`config.mk`:
```
export PLATFORM = asap7
export DESIGN_NAME = regfile_sb_flat
export DESIGN_NICKNAME = d
export VERILOG_FILES = /design/src/rtl/regfile_pkg.sv /design/src/rtl/regfile_sb_if.sv /design/src/rtl/regfile_sb_port.sv /design/src/rtl/regfile_sb.sv /design/src/flat_wrapper.sv
export SDC_FILE = /design/constraint.sdc
export NUM_CORES = 2
export LEC_CHECK = 0
export BUFFER_PORTS_ARGS = -buffer_cell BUFx4_ASAP7_75t_R
export CAP_MARGIN = 20
export CORE_MARGIN = 1
export CORE_UTILIZATION = 55
export CORNER = BC
export DETAILED_ROUTE_END_ITERATION = 16
export GPL_ROUTABILITY_DRIVEN = 1
export PLACE_DENSITY = 0.71
export SLEW_MARGIN = 20
export SYNTH_ARGS = -nofsm -noshare
export SYNTH_HDL_FRONTEND = slang
export SYNTH_SLANG_ARGS = --single-unit
export TNS_END_PERCENT = 30
```
`constraint.sdc`:
```
# times in ps, capacitances in fF
create_clock -name clk -period 3810 [get_ports clk]
set_input_delay 381 -clock clk [delete_from_list [all_inputs] [get_ports clk]]
set_output_delay 381 -clock clk [all_outputs]
set_load 0.5 [all_outputs]
```
`src/rtl/regfile_pkg.sv`:
```
// Shared constants and types for the scoreboarded register file.
// Optional write-to-read bypass is selected with the REGFILE_BYPASS_EN macro.
package regfile_pkg;

  localparam int DEF_ADDRESS_WIDTH = 5;
  localparam int DEF_DATA_WIDTH    = 32;
  localparam int DEF_PEND_WIDTH    = 2;
  localparam int REG_ZERO          = 0;
  localparam int REG_A0            = 10;

  typedef logic [DEF_ADDRESS_WIDTH-1:0] reg_idx_t;
  typedef logic [DEF_PEND_WIDTH-1:0]    pend_t;

endpackage

```
`src/rtl/regfile_sb_if.sv`:
```
// Bus between issue/writeback logic (master) and the scoreboarded register file (slave).
// Read addresses and data are packed per port so any READ_PORTS count fits one bundle.
interface regfile_sb_if
  import regfile_pkg::*;
#(
  parameter int ADDRESS_WIDTH = DEF_ADDRESS_WIDTH,
  parameter int DATA_WIDTH    = DEF_DATA_WIDTH,
  parameter int READ_PORTS    = 2
);

  logic                                    WE3;
  logic [ADDRESS_WIDTH-1:0]                AD3;
  logic [DATA_WIDTH-1:0]                   WD3;
  logic [READ_PORTS-1:0][ADDRESS_WIDTH-1:0] AD;
  logic [READ_PORTS-1:0][DATA_WIDTH-1:0]   RD;
  logic [READ_PORTS-1:0]                   RDY;
  logic                                    ISSUE;
  logic [ADDRESS_WIDTH-1:0]                ISSUE_AD;
  logic                                    ISSUE_RDY;
  logic [DATA_WIDTH-1:0]                   a0;

  modport master (
    output WE3, AD3, WD3, AD, ISSUE, ISSUE_AD,
    input  RD, RDY, ISSUE_RDY, a0
  );

  modport slave (
    input  WE3, AD3, WD3, AD, ISSUE, ISSUE_AD,
    output RD, RDY, ISSUE_RDY, a0
  );

endinterface

```
`src/rtl/regfile_sb_port.sv`:
```
// One combinational read port: zero-register handling, operand-ready logic and,
// when REGFILE_BYPASS_EN is defined, the writeback-to-read bypass mux.
module regfile_sb_port
  import regfile_pkg::*;
#(
  parameter int ADDRESS_WIDTH = DEF_ADDRESS_WIDTH,
  parameter int DATA_WIDTH    = DEF_DATA_WIDTH,
  parameter int PEND_WIDTH    = DEF_PEND_WIDTH
) (
  input  logic [ADDRESS_WIDTH-1:0] ad,
  input  logic [DATA_WIDTH-1:0]    arr_data,
  input  logic [PEND_WIDTH-1:0]    cnt,
`ifdef REGFILE_BYPASS_EN
  input  logic                     we,
  input  logic [ADDRESS_WIDTH-1:0] wr_ad,
  input  logic [DATA_WIDTH-1:0]    wr_data,
`endif
  output logic [DATA_WIDTH-1:0]    rd,
  output logic                     rdy
);

  logic is_zero;

  assign is_zero = (ad == ADDRESS_WIDTH'(REG_ZERO));

`ifdef REGFILE_BYPASS_EN
  logic hit;

  // A matching write retiring the last outstanding write makes the operand
  // usable now; a same-cycle issue is younger than this reader and is ignored.
  assign hit = we && (wr_ad == ad) && !is_zero;
  assign rd  = hit ? wr_data : arr_data;
  assign rdy = is_zero || (cnt == '0) || (hit && (cnt <= PEND_WIDTH'(1)));
`else
  assign rd  = arr_data;
  assign rdy = is_zero || (cnt == '0);
`endif

endmodule

```
`src/rtl/regfile_sb.sv`:
```
// Register file with one write port, READ_PORTS read ports and a per-register
// pending-write scoreboard; x0 is hard zero, a0 mirrors DEBUG_REG one cycle late.
module regfile_sb
  import regfile_pkg::*;
#(
  parameter int ADDRESS_WIDTH = DEF_ADDRESS_WIDTH,
  parameter int DATA_WIDTH    = DEF_DATA_WIDTH,
  parameter int READ_PORTS    = 2,
  parameter int PEND_WIDTH    = DEF_PEND_WIDTH,
  parameter int DEBUG_REG     = REG_A0
) (
  input logic         clk,
  input logic         rst,
  regfile_sb_if.slave bus
);

  localparam int DEPTH = 2 ** ADDRESS_WIDTH;
  localparam logic [PEND_WIDTH-1:0] PEND_MAX = '1;

  logic [DATA_WIDTH-1:0] regs_reg [DEPTH];
  logic [PEND_WIDTH-1:0] cnt_reg  [DEPTH];
  logic [DATA_WIDTH-1:0] a0_reg;
  logic [DEPTH-1:0]      inc_vec;
  logic [DEPTH-1:0]      dec_vec;
  logic                  wr_en;
  logic                  issue_rdy;
  logic                  issue_acc;

  assign wr_en     = bus.WE3 && (bus.AD3 != ADDRESS_WIDTH'(REG_ZERO));
  assign issue_rdy = (bus.ISSUE_AD == ADDRESS_WIDTH'(REG_ZERO)) ||
                     (cnt_reg[bus.ISSUE_AD] != PEND_MAX);
  assign issue_acc = bus.ISSUE && issue_rdy &&
                     (bus.ISSUE_AD != ADDRESS_WIDTH'(REG_ZERO));

  always_comb begin
    inc_vec = '0;
    dec_vec = '0;
    if (issue_acc) inc_vec[bus.ISSUE_AD] = 1'b1;
    if (wr_en)     dec_vec[bus.AD3]      = 1'b1;
  end

  always_ff @(posedge clk or posedge rst) begin
    if (rst) begin
      for (int r = 0; r < DEPTH; r++) regs_reg[r] <= '0;
    end else if (wr_en) begin
      regs_reg[bus.AD3] <= bus.WD3;
    end
  end

  // Entry 0 never leaves reset. Issue+write on one register cancel out; a
  // write to an idle register leaves the count at zero.
  always_ff @(posedge clk or posedge rst) begin
    if (rst) begin
      for (int r = 0; r < DEPTH; r++) cnt_reg[r] <= '0;
    end else begin
      for (int r = 1; r < DEPTH; r++) begin
        if (inc_vec[r] && !dec_vec[r]) begin
          cnt_reg[r] <= cnt_reg[r] + PEND_WIDTH'(1);
        end else if (dec_vec[r] && !inc_vec[r] && (cnt_reg[r] != '0)) begin
          cnt_reg[r] <= cnt_reg[r] - PEND_WIDTH'(1);
        end
      end
    end
  end

  always_ff @(posedge clk or posedge rst) begin
    if (rst) a0_reg <= '0;
    else     a0_reg <= regs_reg[DEBUG_REG];
  end

  assign bus.a0        = a0_reg;
  assign bus.ISSUE_RDY = issue_rdy;

  for (genvar gi = 0; gi < READ_PORTS; gi++) begin : g_port
    regfile_sb_port #(
      .ADDRESS_WIDTH (ADDRESS_WIDTH),
      .DATA_WIDTH    (DATA_WIDTH),
      .PEND_WIDTH    (PEND_WIDTH)
    ) u_port (
      .ad       (bus.AD[gi]),
      .arr_data (regs_reg[bus.AD[gi]]),
      .cnt      (cnt_reg[bus.AD[gi]]),
`ifdef REGFILE_BYPASS_EN
      .we       (bus.WE3),
      .wr_ad    (bus.AD3),
      .wr_data  (bus.WD3),
`endif
      .rd       (bus.RD[gi]),
      .rdy      (bus.RDY[gi])
    );
  end

endmodule

```
`src/flat_wrapper.sv`:
```
// flat-port wrapper written by rule: the top's interface ports become plain ports
module regfile_sb_flat import regfile_pkg::*;
#(
  parameter int ADDRESS_WIDTH = DEF_ADDRESS_WIDTH,
  parameter int DATA_WIDTH    = DEF_DATA_WIDTH,
  parameter int READ_PORTS    = 2,
  parameter int PEND_WIDTH    = DEF_PEND_WIDTH,
  parameter int DEBUG_REG     = REG_A0
)
  (clk, rst, bus_WE3, bus_AD3, bus_WD3, bus_AD, bus_ISSUE, bus_ISSUE_AD, bus_RD, bus_RDY, bus_ISSUE_RDY, bus_a0);
  regfile_sb_if #(.ADDRESS_WIDTH(ADDRESS_WIDTH), .DATA_WIDTH(DATA_WIDTH), .READ_PORTS(READ_PORTS)) bus_i ();
  input logic clk;
  input logic rst;
  input wire logic [$bits(bus_i.WE3)-1:0] bus_WE3;
  input wire logic [$bits(bus_i.AD3)-1:0] bus_AD3;
  input wire logic [$bits(bus_i.WD3)-1:0] bus_WD3;
  input wire logic [$bits(bus_i.AD)-1:0] bus_AD;
  input wire logic [$bits(bus_i.ISSUE)-1:0] bus_ISSUE;
  input wire logic [$bits(bus_i.ISSUE_AD)-1:0] bus_ISSUE_AD;
  output wire logic [$bits(bus_i.RD)-1:0] bus_RD;
  output wire logic [$bits(bus_i.RDY)-1:0] bus_RDY;
  output wire logic [$bits(bus_i.ISSUE_RDY)-1:0] bus_ISSUE_RDY;
  output wire logic [$bits(bus_i.a0)-1:0] bus_a0;
  assign bus_i.WE3 = bus_WE3;
  assign bus_i.AD3 = bus_AD3;
  assign bus_i.WD3 = bus_WD3;
  assign bus_i.AD = bus_AD;
  assign bus_i.ISSUE = bus_ISSUE;
  assign bus_i.ISSUE_AD = bus_ISSUE_AD;
  assign bus_RD = bus_i.RD;
  assign bus_RDY = bus_i.RDY;
  assign bus_ISSUE_RDY = bus_i.ISSUE_RDY;
  assign bus_a0 = bus_i.a0;
  regfile_sb #(.ADDRESS_WIDTH(ADDRESS_WIDTH), .DATA_WIDTH(DATA_WIDTH), .READ_PORTS(READ_PORTS), .PEND_WIDTH(PEND_WIDTH), .DEBUG_REG(DEBUG_REG)) u_core (.clk(clk), .rst(rst), .bus(bus_i));
endmodule
```
==> flow_summary.yaml <==
placement:
  pre_cts_slack_ps: 2589
  place_congestion: 0.595
  placedInstanceArea_um2: 1010
  io_buffer_count: 154
  numPlacedInstances: 8119
  dp_hpwl_um: 17200
floorplanning:
  start_util: 0.554
  ios: 155
  die_y_um: 44.2
  core_um2: 1760
  dieWidth_um: 44.2
  num_rows: 155
  die_area_um2: 1950
layout:
  fillCellCount: 9249
  drive_above_1_share: 0.320
  diodes: 0
  fin_area_um2: 1040
  nNetsFinal: 7853
  stdcell_count: 8234
  syn_to_final_growth_pct: 6.03
  largest_register_ffs: 992
  final_cell_mix: "DFFASRHQNx1, TIEHIx1, AO21x1"
clocking:
  post_cts_resized: 0
  post-cts-setup-buffers: 0
  clk_path_buf_depth: 3
  cts_tree: "done"
  cts-buffers-inserted: 58
  cts_htree_levels: 2
  clkTransAtPathRegs_ps: 15
  clkLatencyLatePin_ps: 88
  ctsHoldBuffers: 0
  root_buffer: "BUFx8"
  cts_num_sinks: 1086
critical_path:
  worstRegToRegCells: 10
  worst-endpoint-required_ps: 3429
  r2r-start: "u_core.cnt_reg[42]"
  cpLargestDelayFamily: "buffers and inverters"
  cpPeakStageDelay_ps: 67
  crit_top_cell: "AO21x1"
  path_buf_inv: 5
  worst_setup_path_start_kind: "input pin"
  worstSetupStartpoint: "bus_AD[6]"
  slowest_stage: "BUFx6f"
  r2r-end: "u_core.cnt_reg[9]"
  arrival_ps: 889
  cp_max_fo: 138
  crit_type: "input pin to primary output"
  rrSetupSlack_ps: 3463
  endpoint_kind: "primary output"
  crit_chain: "BUFx10 > INVx3 > BUFx6f > BUFx6f > AO21x1 > AO21x1 > AO21x1 > OA211x2 > OR3x1 > OAI21x1 > BUFx4"
routing:
  drt_first_pass_iters: 6
  drt-wirelength-per-cell_um: 3.83
  final_antenna_net_count: 0
  drc: 0
  drt_iter0_drc: 2363
  vias_per_cell: 9.58
  routed_wirelength_um: 31500
  vias: 78900
yosys:
  ys.flop_type: "DFFASRHQNx1"
  ys_seq_elements: 1086
  netlist_area_um2: 977
  synthArstFlopShare: 1.00
  yosysUniqueCellTypes: 37
  ys_seq_area_frac: 0.421
  ys_warn_count: 1
  netlist_instances: 7147
  synth.avg_cell_area_um2: 0.137
grt:
  grt-busiest-layer: "M2"
  grt_pass1_vias: 66100
  grt_use_m4: 0.0817
  grt_use_total: 0.187
  grt_use_m2: 0.435
  grt_max_degree: 139
  use_m3: 0.380
  grt_pass1_wl_um: 44100
  grt-ovfl-total: 0
sta:
  min_period_ps: 1270
  fin_crit_sh: 0.333
  slew_headroom: 0.0762
  finClkSkew_ps: 7.67
  worst_slack_ps: 2540
  max_freq_mhz: 788
  setup_viol: 0
  drv_slew: 0
  rsz0062_at_grt: "false"
  fin_tns_setup_ps: 0
  tightest_slew_ps: 296
  finalHoldViolCount: 0
min_path:
  worst_hold_path.num_cells: 1
  hold-path-endpoint: "u_core.bus.a0[5]"
  min_from: "u_core.regs_reg[677]"
  holdCritPathClass: "flip-flop to flip-flop"
power:
  peakVddDrop_mv: 0.695
  leakagePower_nw: 548
  p_per_area_nw_per_um2: 1340
outcome:
  status: "complete, no violations"
job:
  max_cap_viol_count: 0
worst max path at each step:
stage | to | slack (ps) | depth (start not counted)
2_1_floorplan | u_core.bus.a0[0] | 1326 | 1
3_3_place_gp | bus_RD[13] | 2600 | 10
3_5_place_dp | bus_RD[13] | 2589 | 10
4_1_cts | bus_RD[13] | 2590 | 10
5_1_grt | bus_RD[52] | 2561 | 11
6_report | bus_RD[52] | 2540 | 11
worst reg2reg max path, delay by kind of cell (launching register included):
kind                   cells  stage delay (ps)
and+or+nand+nor            5              160
AOI/OAI and AO/OA          4               74
DFF                        1               60
buffers and inverters      1               41
metrics by stage:
stage	total power [W]	hold WS, ps	utilization
after floorplan	0.00103	37.9	-
after global placement	0.00104	41.2	0.572
after detailed placement	0.00104	40.7	0.572
after CTS	0.00137	39.5	0.587
after global routing	0.00141	39.4	0.588
final	0.00138	39.7	0.588
report_power, final:
| group | internal [W] | total (W) | leakage [nW] | switching [W] |
|---|---|---|---|---|
| Combinational | 0.000249 | 0.000436 | 388 | 0.000186 |
| Sequential | 0.000517 | 0.000606 | 135 | 0.0000889 |
| Clock | 0.000181 | 0.000343 | 24.8 | 0.000162 |
| Total | 0.000947 | 0.00138 | 548 | 0.000437 |
cells by family after synthesis:
kind of cell | share of synthesized area
AOI/OAI and AO/OA | 0.328
xor gates and xnor gates | 0.000656
buffers and inverters | 0.0721
DFF | 0.421
other | 0.0000448
and+or+nand+nor | 0.177
area by class of cell:
type                       instances  area, um2  area share
inverter                         337       15.0      0.0144
timing repair buffer             261       28.2      0.0272
tap                              388       11.3      0.0109
sequential                      1086        412       0.397
tie                             1086       47.5      0.0458
clock inverter                    17       1.98     0.00191
multi-input combinational       4967        497       0.479
clock buffer                      92       24.0      0.0231
layer usage:
layer  wire length [um]  share of wire  up-vias
M2                 9320           0.30    44100
M6                   39         0.0012        4
M5                  678          0.022       40
M3                15100           0.48     8853
M4                 6330           0.20      672
M7                    7        0.00022        -
M1                    -              -    25200
cells in the mapped netlist (97+ instances only):
library cell | number | share of area
AO21x1 | 1066 | 0.095
OA211x2 | 326 | 0.039
DFFASRHQNx1 | 1086 | 0.42
INVx1 | 337 | 0.015
BUFx2 | 737 | 0.055
OAI21x1 | 97 | 0.012
NAND2x1 | 1042 | 0.093
AND2x2 | 509 | 0.046
AO222x2 | 170 | 0.030
OA21x2 | 1031 | 0.11
OR3x1 | 113 | 0.010
AO221x1 | 215 | 0.032
NOR2x1 | 99 | 0.0089
Note: power is estimated with default switching activity, not from simulation.
